`src/rtl/ov7670_dvp_source.sv`:
```
// OV7670-style DVP transmitter: PCLK = clk_i/2, VSYNC/HREF framing and RGB565 test-pattern bytes.
// Define DVP_SOURCE_LFSR_EN to make pattern 3 a seeded LFSR; without it pattern 3 is black.
module ov7670_dvp_source #(
  parameter int ACTIVE_COLUMNS = 640,
  parameter int ACTIVE_ROWS    = 480,
  parameter int H_BLANK        = 144,
  parameter int VSYNC_LINES    = 3,
  parameter int V_BACK         = 17,
  parameter int V_FRONT        = 10
) (
  input  logic        clk_i,
  input  logic        reset_i,
  input  logic        enable_i,
  input  logic [1:0]  pattern_sel_i,
  output logic        pixel_clk_cmos_o,
  output logic        vsync_cmos_o,
  output logic        href_cmos_o,
  output logic [7:0]  pixel_data_cmos_o,
  output logic        frame_done_o,
  output logic [15:0] frame_count_o
);
  localparam logic [15:0] LAST_COL     = 16'(ACTIVE_COLUMNS + H_BLANK - 1);
  localparam logic [15:0] LAST_LINE    = 16'(VSYNC_LINES + V_BACK + ACTIVE_ROWS + V_FRONT - 1);
  localparam logic [15:0] VBACK_START  = 16'(VSYNC_LINES);
  localparam logic [15:0] ACT_START    = 16'(VSYNC_LINES + V_BACK);
  localparam logic [15:0] VFRONT_START = 16'(VSYNC_LINES + V_BACK + ACTIVE_ROWS);
  localparam logic [15:0] ACT_COLS     = 16'(ACTIVE_COLUMNS);
  localparam logic [15:0] BAR_W        = 16'(ACTIVE_COLUMNS / 8);

  typedef enum logic [2:0] {
    IDLE   = 3'd0,
    VSYNC  = 3'd1,
    VBACK  = 3'd2,
    ACTIVE = 3'd3,
    VFRONT = 3'd4
  } state_t;

  function automatic state_t state_for_line(input logic [15:0] line);
    state_t st;
    if (line < VBACK_START) begin
      st = VSYNC;
    end else if (line < ACT_START) begin
      st = VBACK;
    end else if (line < VFRONT_START) begin
      st = ACTIVE;
    end else begin
      st = VFRONT;
    end
    return st;
  endfunction

  function automatic logic [15:0] bar_color(input logic [2:0] idx);
    logic [15:0] color;
    case (idx)
      3'd0:    color = 16'hFFFF;
      3'd1:    color = 16'hFFE0;
      3'd2:    color = 16'h07FF;
      3'd3:    color = 16'h07E0;
      3'd4:    color = 16'hF81F;
      3'd5:    color = 16'hF800;
      3'd6:    color = 16'h001F;
      default: color = 16'h0000;
    endcase
    return color;
  endfunction

  state_t      state_r, state_nxt_s;
  logic        pclk_r, byte_r, vsync_r, href_r, frame_done_r;
  logic [15:0] col_r, line_r, frame_count_r;
  logic [7:0]  data_r;
  logic [1:0]  pattern_r;
  logic [15:0] col_nxt_s, line_nxt_s, row_s, bar_s, word_s, lfsr_word_s;
  logic        byte_nxt_s, start_s, frame_end_s, running_nxt_s, last_nxt_s, href_nxt_s;
  logic [7:0]  data_nxt_s;

  // Position of the byte slot that the next PCLK falling edge will present.
  always_comb begin
    col_nxt_s   = 16'd0;
    line_nxt_s  = 16'd0;
    byte_nxt_s  = 1'b0;
    start_s     = 1'b0;
    frame_end_s = (state_r != IDLE) && (line_r == LAST_LINE) && (col_r == LAST_COL) && byte_r;
    if ((state_r == IDLE) || frame_end_s) begin
      start_s = enable_i;
    end else begin
      byte_nxt_s = ~byte_r;
      if (!byte_r) begin
        col_nxt_s  = col_r;
        line_nxt_s = line_r;
      end else if (col_r == LAST_COL) begin
        line_nxt_s = line_r + 16'd1;
      end else begin
        col_nxt_s  = col_r + 16'd1;
        line_nxt_s = line_r;
      end
    end
    running_nxt_s = ((state_r != IDLE) && !frame_end_s) || start_s;
    state_nxt_s   = running_nxt_s ? state_for_line(line_nxt_s) : IDLE;
    last_nxt_s    = running_nxt_s && (line_nxt_s == LAST_LINE) && (col_nxt_s == LAST_COL) && byte_nxt_s;
    href_nxt_s    = (state_nxt_s == ACTIVE) && (col_nxt_s < ACT_COLS);
  end

`ifdef DVP_SOURCE_LFSR_EN
  logic [15:0] lfsr_r;

  function automatic logic [15:0] lfsr_next(input logic [15:0] q);
    return {q[14:0], q[15] ^ q[13] ^ q[12] ^ q[10]};
  endfunction

  // LFSR is reseeded every frame start and steps after the low byte of each active pixel.
  always_ff @(posedge clk_i or posedge reset_i) begin
    if (reset_i) begin
      lfsr_r <= 16'h0000;
    end else if (pclk_r) begin
      if (start_s) begin
        lfsr_r <= 16'hACE1;
      end else if (href_nxt_s && byte_nxt_s) begin
        lfsr_r <= lfsr_next(lfsr_r);
      end
    end
  end

  assign lfsr_word_s = lfsr_r;
`else
  assign lfsr_word_s = 16'h0000;
`endif

  // Pattern word and byte selection for the upcoming slot.
  always_comb begin
    row_s = line_nxt_s - ACT_START;
    bar_s = col_nxt_s / BAR_W;
    case (pattern_r)
      2'd0:    word_s = col_nxt_s;
      2'd1:    word_s = row_s;
      2'd2:    word_s = bar_color(bar_s[2:0]);
      2'd3:    word_s = lfsr_word_s;
      default: word_s = 16'h0000;
    endcase
    if (href_nxt_s) begin
      data_nxt_s = byte_nxt_s ? word_s[7:0] : word_s[15:8];
    end else begin
      data_nxt_s = 8'h00;
    end
  end

  // Frame FSM, counters and registered DVP outputs; everything but PCLK moves on PCLK falling edges.
  always_ff @(posedge clk_i or posedge reset_i) begin
    if (reset_i) begin
      pclk_r        <= 1'b0;
      state_r       <= IDLE;
      col_r         <= 16'd0;
      line_r        <= 16'd0;
      byte_r        <= 1'b0;
      pattern_r     <= 2'd0;
      vsync_r       <= 1'b0;
      href_r        <= 1'b0;
      data_r        <= 8'h00;
      frame_done_r  <= 1'b0;
      frame_count_r <= 16'd0;
    end else begin
      pclk_r       <= ~pclk_r;
      frame_done_r <= 1'b0;
      if (pclk_r) begin
        state_r <= state_nxt_s;
        col_r   <= col_nxt_s;
        line_r  <= line_nxt_s;
        byte_r  <= byte_nxt_s;
        vsync_r <= (state_nxt_s == VSYNC);
        href_r  <= href_nxt_s;
        data_r  <= data_nxt_s;
        if (start_s) begin
          pattern_r <= pattern_sel_i;
        end
        if (last_nxt_s) begin
          frame_done_r  <= 1'b1;
          frame_count_r <= frame_count_r + 16'd1;
        end
      end
    end
  end

  assign pixel_clk_cmos_o  = pclk_r;
  assign vsync_cmos_o      = vsync_r;
  assign href_cmos_o       = href_r;
  assign pixel_data_cmos_o = data_r;
  assign frame_done_o      = frame_done_r;
  assign frame_count_o     = frame_count_r;
endmodule

```
`config.mk`:
```
export PLATFORM = asap7
export DESIGN_NAME = ov7670_dvp_source
export DESIGN_NICKNAME = d
export VERILOG_FILES = /design/src/rtl/ov7670_dvp_source.sv
export SDC_FILE = /design/constraint.sdc
export NUM_CORES = 1
export LEC_CHECK = 0
export ABC_AREA = 1
export BUFFER_PORTS_ARGS = -buffer_cell BUFx2_ASAP7_75t_R
export CAP_MARGIN = 20
export CORE_MARGIN = 2
export CORE_UTILIZATION = 62
export CORNER = WC
export DETAILED_ROUTE_END_ITERATION = 7
export GPL_ROUTABILITY_DRIVEN = 0
export GPL_TIMING_DRIVEN = 0
export PLACE_DENSITY = 0.86
export SYNTH_ARGS = -nofsm -noshare
export SYNTH_HDL_FRONTEND = slang
export SYNTH_SLANG_ARGS = --single-unit
```
`constraint.sdc`:
```
# times in ps, capacitances in fF
create_clock -name clk_i -period 1479 [get_ports clk_i]
set_input_delay 221.85 -clock clk_i [delete_from_list [all_inputs] [get_ports clk_i]]
set_output_delay 221.85 -clock clk_i [all_outputs]
set_load 1 [all_outputs]
```
After elaboration in Yosys (flattened, before gate mapping)
Index checks and enable logic that the tools add are counted.
{"block": "word_totals", "ff_bits": 66, "latchBits": 0, "ramBits": 0, "rom_bits": 0, "input_bits": 5, "out_inout_bits": 28, "wordCells": 72, "mem_count": 0}
{"block": "classes", "addsub": 4, "multipliers": 0, "div": 1, "order_cmp": 4, "n_eq_ne": 15, "n_shift": 0, "n_mux": 18, "bitwise_logic": 2, "reduce_logical": 17}
{"cell": "16-bit case mux with 7 select lines", "n": 1}
{"cell": "16-bit 2-to-1 mux", "n": 6}
{"cell": "16-bit case mux with 4 select lines", "n": 1}
{"cell": "16-bit by 1-bit adder with 16-bit output (second input constant)", "n": 3}
{"cell": "16-bit by 10-bit == test with 1-bit output (second input constant)", "n": 2}
{"cell": "16-bit by 9-bit == test with 1-bit output (second input constant)", "n": 2}
{"cell": "16-bit by 7-bit divider with 16-bit output (second input constant)", "n": 1}
{"cell": "16-bit by 10-bit less-than comparator with 1-bit output (second input constant)", "n": 1}
{"cell": "16-bit by 2-bit less-than comparator with 1-bit output (second input constant)", "n": 1}
{"cell": "16-bit by 5-bit less-than comparator with 1-bit output (second input constant)", "n": 1}
{"cell": "16-bit by 9-bit less-than comparator with 1-bit output (second input constant)", "n": 1}
{"cell": "8-bit 2-to-1 mux", "n": 2}
{"cell": "16-bit by 5-bit subtractor with 16-bit output (second input constant)", "n": 1}
{"cell": "3-bit 2-to-1 mux", "n": 4}
{"cell": "3-bit by 2-bit == test with 1-bit output (second input constant)", "n": 3}
{"cell": "3-bit == test (second input constant)", "n": 3}
{"cell": "1-bit logical AND", "n": 8}
{"cell": "3-bit by 1-bit == test with 1-bit output (second input constant)", "n": 2}
{"cell": "3-bit logical NOT", "n": 2}
{"cell": "2-bit == test (second input constant)", "n": 2}
{"cell": "1-bit 2-to-1 mux", "n": 4}
{"cell": "2-bit AND reduction", "n": 2}
{"cell": "3-bit nonzero test", "n": 1}
{"cell": "2-bit by 1-bit == test with 1-bit output (second input constant)", "n": 1}
{"cell": "other kinds (4)", "n": 6}

Depth between registers and ports, before layout
Gate-level depths: netlist of run 1.
{"block": "logic_depth", "word_depth": 14, "ltp_mapped": 36, "ltp_nobuf": 35}

Worst setup path before layout of run 1
OpenSTA, ideal clock, no wires.
{"block": "synth_timing", "kind": "register to register", "from": "register byte_r", "to": "register data_r[3] (netlist: pixel_data_cmos_o[3])", "t_arrival_ps": 1178.2, "setup_slack_ps": 263.0, "stages_incl_launch_ff": 34, "cell_sequence": "DFFASRHQNx1 INVx3 NAND2x1 INVx1 NAND3x2 NOR2x1 NAND2x2 NOR2x2 OAI21x1 OAI21x1 INVx1 NAND2x1 AOI21x1 INVx1 AND2x2 AO21x2 INVx4 AOI21x1 XOR2x2 XOR2x1 NOR2x1 OAI21x1 NOR2x1 NOR2x2 AOI21x1 NOR2x2 NOR2x2 AOI21x1 NAND2x2 NAND3x2 INVx1 AOI21x1 AOI21x1 OAI21x1"}
{"block": "synth_via", "elab_chain_cells": 11}
{"element": "from (decl)", "line": "68", "rtl": "logic pclk_r, byte_r, vsync_r, href_r, frame_done_r;"}
{"element": "from (signal assigned)", "line": "167", "rtl": "byte_r <= byte_nxt_s;"}
{"element": "parallel branches: the longest is 10 deep, another holds 16-bit by 7-bit divider with 16-bit output"}
{"element": "8-bit 2-to-1 mux *", "line": "139", "rtl": "if (href_nxt_s) begin"}
{"element": "to (signal assigned)", "line": "170", "rtl": "data_r <= data_nxt_s;"}
{"element": "to (decl)", "line": "70", "rtl": "logic [7:0] data_r;"}
Every way passes the cells marked *.
A chain may end at the register's enable or synchronous reset.

Final worst setup path of run 1
{"block": "layout_timing", "from": "register byte_r", "to": "register data_r[0] (netlist: pixel_data_cmos_o[0])"}
Same word-level chain as after synthesis.

==> results.tsv, run 1 <==
metric	value	unit
CP peak stage delay	131	ps
H-tree level count	3	
setup violators final	0	
drt pass-1 iters	4	
routed wl M3	905	microns
placed cells	894	
clk root buf	BUFx4	
CTS Buffer Depth	2	
CTS sink cnt	66	
Crit-path slowest cell	DFFASRHQNx1	
TNS Setup	0	ps
Post-Syn Area	85.51	sq um
Avg Cell Area, Syn	0.1203	sq um
Rel. slew slack	60.80	%
Synth Instances	711	
routing usage on M4	2.516	%
Setup crit end kind	register	
crit-path max FO	7	
M2 Usage GRT	19.82	%
DRC violations left	0	
vias in the first global route	5953	
most common cell after layout, fill and taps aside	INVx1	
Tcrit/Tclk final	90.30	%
Worst-Skew Late Latency	95	ps
I/O pin total	33	
final instance area	95.48	sq um
# hold bufs at CTS	0	
ys async rst share	100.0	%
grt ovf	0	
DP Area	93.75	sq um
Critical Path Start Type	register	
max cap viols	0	
Routed WL	1737	microns
post-DP HPWL	1434	microns
Worst path top cell family by delay	compound AO/OA/AOI/OAI gates	
Final ANT Viol Nets	0	
Clock Pin Slew Worst Setup and Hold Paths	33	ps
RSZ-0062 raised after global routing	no	
most frequent cells in the layout	INVx1, NOR2x1, DFFASRHQNx1, TIEHIx1, NAND2x1	
Slew @ Worst Pin	125.4	ps
flops & latches, synth	66	
Vias/cell	6.992	
Area Overhead vs Synth	11.66	%
Initial Util	64.65	%
DRT M2 WL	602	microns
worst hold slack	71.17	ps
outcome	finished clean	
Antenna Cells	0	
Power Density	614.2	nW/um^2
Layout Skew	6.455	ps
DRT iter0 DRCs	193	
post-DR wirelength/cell	1.909	microns
crit path time final	1336	ps
Main synth FF type	DFFASRHQNx1	
post-CTS setup buffer count	0	
Critical Path AT	1400	ps
area of the die	247.9	sq um
Peak VDD IR	0.4956	mV
clock tree from TritonCTS	done	
share of cells above drive strength 1	22.28	%
Max Freq	748.7	MHz
sequential fraction of the synthesis area	29.26	%
M3 Resource Use GR	18.60	%
Die W	15.74	microns
Core Region	132.3	sq um
die height	15.74	microns
Cell variety after synth	38	
first-pass GRT wire length	2873	microns
leakage	1215	nW
most used routing layer	M2	
non-filler cells, final	910	
CP Class	register to register	
Buf+Inv Stages, Crit Path	8	
Port Buffer Count	32	
Syn. warnings	1	
Worst Hold Class	register to register	
Layout Nets	826	
Fin. Hold Viols	0	
CP required	1543	ps
Rows	42	
Vias	6363	
cts repair resizes	0	
CTS Buf Count	9	
pin count of the biggest net entering global routing	32	
max-slew violation count	0	
total track usage	8.743	%
DR WL M4	199	microns
-- report_power, final --
group          total, mW  switching, mW  internal [mW]  leakage [nW]
Clock             0.0298         0.0159         0.0139          29.5
Combinational    0.00496        0.00277        0.00114          1060
Sequential        0.0239      0.0000779         0.0236           127
Total             0.0586         0.0187         0.0387          1210
-- sequential cells by signal, summed over array words and instances (netlist names) --
name and cells:
pixel_data_cmos_o 8, col_r 16, href_cmos_o 1, pattern_r 2, vsync_cmos_o 1, byte_r 1
frame_done_o 1, state_r 3, line_r 16, frame_count_o 16, pixel_clk_cmos_o 1
-- synthesized netlist by cell type, types with 2 or more instances --
cell,n,area [sq um]
XOR2x2,24,3.849
AND2x2,39,3.412
AND4x1,2,0.2041
BUFx3,2,0.1750
AO32x1,2,0.2333
NAND2x1,62,5.424
BUFx2,21,1.531
AOI21x1,42,4.899
AND3x1,26,2.274
NAND3x2,3,0.8748
INVx3,2,0.1458
AO21x1,50,4.374
INVx1,113,4.943
XNOR2x2,5,0.8019
NOR2x1,98,8.573
DFFASRHQNx1,66,25.02
NOR3x1,8,1.283
OAI21x1,34,3.966
OR3x1,25,2.187
AND5x1,16,1.866
INVx2,2,0.1166
NAND3x1,8,1.283
AO221x1,6,0.8748
AOI211x1,7,1.225
NAND2x2,6,0.8748
OAI22x1,6,0.8748
OA21x2,15,1.531
OR4x1,3,0.3062
NOR2x2,9,1.312
-- layer usage --
metal / part of all wire (%) / vias to the layer above
M7: 0 / -
M6: 0.17 / 0
M5: 1.4 / 2
M4: 11 / 36
M3: 52 / 413
M2: 35 / 3441
M1: - / 2471
-- final timing paths --
path	cells after the start	from	end	slack, ps
worst max register to register	34	byte_r	pixel_data_cmos_o[0]	143
worst max-delay path	34	byte_r	pixel_data_cmos_o[0]	143
max in group asynchronous	3	reset_i	col_r[7]	1238
worst min-delay path	0	pixel_clk_cmos_o	pixel_clk_cmos_o	71
worst min register to register	0	pixel_clk_cmos_o	pixel_clk_cmos_o	71
min in group asynchronous	2	reset_i	frame_count_o[1]	143
-- layout make-up --
class                      instances  area (sq um)
sequential                        66         25.02
tie                               66         2.887
clock inverter                     5        0.4374
buffer                            23         1.706
fill                             651         36.79
clock buffer                      11         1.298
multi-input combinational        503         53.45
timing repair buffer              34         2.916
inverter                         118         5.322
tap                               84         2.449
-- worst reg2reg max path: cells and delay by family, from the launching register on --
kind	cells	stage delay, ps
AOI/OAI and AO/OA	12	471
and+or+nand+nor	13	428
buffers and inverters	8	217
DFF	1	131
xor gates and xnor gates	1	59
-- cell families (layout without fill, tap and decap cells) --
family / Yosys count / after routing / share of synthesized area (%)
DFF: 66 / 66 / 29.26
xor gates and xnor gates: 30 / 30 / 5.644
buffers and inverters: 141 / 191 / 8.184
and+or+nand+nor: 308 / 308 / 35.41
other: 1 / 66 / 0.05115
AOI/OAI and AO/OA: 165 / 165 / 21.45
-- through the flow --
| step | total power, mW | worst slack [ps] | utilization [%] |
|---|---|---|---|
| floorplan | 0.02847 | 263.0 | - |
| global placement | 0.02902 | 190.8 | 70.41 |
| detailed placement | 0.02945 | 154.9 | 70.88 |
| CTS | 0.05883 | 148.1 | 72.19 |
| global route | 0.06068 | 89.00 | 72.19 |
| finish | 0.05865 | 143.4 | 72.19 |
(Power assumes the default switching activity.)
==> run 2: changes to the inputs <==
ABC_AREA = 0   (was 1)
==> run 2 against run 1 <==
Net effect:
- non-clock buffer count up 21
- sequential cell count is the same
- fmax grew 8.2%
- total power down 1.9%
- first-iteration DRC count grew 2.1%
- clock power fell by 3%
- cell count shrank 4.3%
==> results.tsv, run 2 <==
metric	value	unit
Slew @ Worst Pin	111.4	ps
most frequent cells in the layout	BUFx2, INVx1, AO21x1, DFFASRHQNx1, TIEHIx1	
Power Density	614.8	nW/um^2
Core Region	131.0	sq um
H-tree level count	3	
most common cell after layout, fill and taps aside	BUFx2	
Max Freq	810.3	MHz
Initial Util	63.86	%
pin count of the biggest net entering global routing	31	
flops & latches, synth	66	
crit-path max FO	9	
CP Class	register to register	
CP required	1544	ps
I/O pin total	33	
DP Area	91.93	sq um
M3 Resource Use GR	18.99	%
Vias	6825	
sequential fraction of the synthesis area	29.90	%
post-CTS setup buffer count	0	
clk root buf	BUFx4	
Psw	0.01872	mW
Gate power share	8.6	%
DRT M2 WL	633	microns
first-pass GRT wire length	3024	microns
Routed WL	1889	microns
CTS Buf Count	9	
top cells by area, synth	DFFASRHQNx1, XNOR2x2, AO21x1	
Port Buffer Count	32	
top-count cell post-synth	INVx1	
Seq pwr share	41.3	%
routed wl M3	932	microns
cts repair resizes	0	
most used routing layer	M2	
Syn. warnings	1	
Tcrit/Tclk final	83.44	%
Clk pwr share	50.1	%
post-DP HPWL	1496	microns
DRC violations left	0	
setup violators final	0	
total track usage	9.349	%
Worst Hold Class	register to register	
Yosys top cell area share	29.90	%
share of cells above drive strength 1	29.35	%
Rows	42	
Post-Syn Area	83.69	sq um
Vias/cell	7.836	
M2 Usage GRT	21.85	%
die height	15.62	microns
crit path time final	1234	ps
Synth Instances	672	
Avg Cell Area, Syn	0.1245	sq um
CTS sink cnt	66	
CTS Buffer Depth	2	
Fin. Hold Viols	0	
Die W	15.62	microns
switch share	32.53	%
area of the die	243.9	sq um
Peak VDD IR	0.4667	mV
max-slew violation count	0	
RSZ-0062 raised after global routing	no	
Main synth FF type	DFFASRHQNx1	
clock tree from TritonCTS	done	
max cap viols	0	
TNS Setup	0	ps
post-DR wirelength/cell	2.169	microns
routing usage on M4	2.377	%
Area Overhead vs Synth	11.81	%
Final ANT Viol Nets	0	
Yosys top cell by area	DFFASRHQNx1	
Critical Path AT	1299	ps
DRT iter0 DRCs	197	
Critical Path Start Type	register	
ys async rst share	100.0	%
# hold bufs at CTS	0	
Setup crit end kind	register	
Worst-Skew Late Latency	93	ps
Cell variety after synth	33	
top cells by count, synth	INVx1, AO21x1, DFFASRHQNx1, NAND2x1, BUFx2	
Antenna Cells	0	
vias in the first global route	6106	
outcome	finished clean	
leakage	1247	nW
fillers	692	
grt ovf	0	
Layout Skew	6.844	ps
Rel. slew slack	65.18	%
Layout Nets	787	
drt pass-1 iters	4	
DR WL M4	268	microns
final instance area	93.57	sq um
Internal Pwr Total	0.03757	mW
Clock Pin Slew Worst Setup and Hold Paths	35	ps
run 2: layer usage:
metal	vias up	share of wire (%)
M7	-	0
M6	0	0.053
M5	4	2.9
M4	56	14
M3	555	49
M2	3682	34
M1	2528	-
run 2: cell families after synthesis:
family          after synthesis  synth area share [%]
other cells                   1               0.05226
flops                        66                 29.90
xor+xnor                     44                 8.432
buf+inv                     114                 7.491
simple gates                276                 31.13
compound gates              171                 23.00
run 2: worst paths after layout:
check,start,endpoint,slack (ps),depth (start not counted)
worst min register to register,pixel_data_cmos_o[0],pixel_data_cmos_o[0],81,1
worst min-delay path,pixel_data_cmos_o[0],pixel_data_cmos_o[0],81,1
max in group asynchronous,reset_i,line_r[2],1198,4
worst max register to register,byte_r,frame_count_o[15],245,17
min in group asynchronous,reset_i,frame_count_o[9],141,2
worst max-delay path,byte_r,frame_count_o[15],245,17
run 2: area by class of cell:
class | count | area, sq um | share of cell area, %
Buffer | 44 | 3.208 | 3.428
Clock buffer | 11 | 1.196 | 1.278
Clock inverter | 5 | 0.4520 | 0.4830
Inverter | 70 | 3.091 | 3.303
Multi-Input combinational cell | 491 | 52.36 | 55.95
Sequential cell | 66 | 25.02 | 26.74
Tap cell | 84 | 2.449 | 2.618
Tie cell | 66 | 2.887 | 3.085
Timing Repair Buffer | 34 | 2.916 | 3.116
run 2: per-stage QoR:
step	util, %	instances	total power [mW]	setup WS [ps]	hold WS, ps
CTS	71.41	871	0.05782	252.4	81.45
global placement	69.68	853	0.02892	273.9	81.26
floorplan	-	737	0.02843	327.9	77.07
finish	71.41	871	0.05753	244.9	80.81
global route	71.41	871	0.05957	223.9	83.81
detailed placement	70.15	855	0.02937	260.8	81.92
run 2: power by group through the flow:
stage / combinational, mW / clock (mW) / sequential, mW
global route: 0.00522 / 0.0306 / 0.0238
floorplan: 0.00390 / 0 / 0.0245
detailed placement: 0.00485 / 0 / 0.0245
CTS: 0.00486 / 0.0292 / 0.0238
finish: 0.00493 / 0.0288 / 0.0238
global placement: 0.00438 / 0 / 0.0245
run 2: critical path: stages, from the launching register on:
cell and delay [ps]:
DFFASRHQNx1 89, BUFx2 50, OR4x1 91, OR2x2 62, OR5x1 92, OR3x1 80, OR4x1 88, OR3x1 51
AO22x1 43, AO21x1 50, OR5x1 90, OR4x1 72, OR2x2 49, OR4x1 75, OR3x1 69, OR5x1 91
NOR2x1 23, XNOR2x2 37
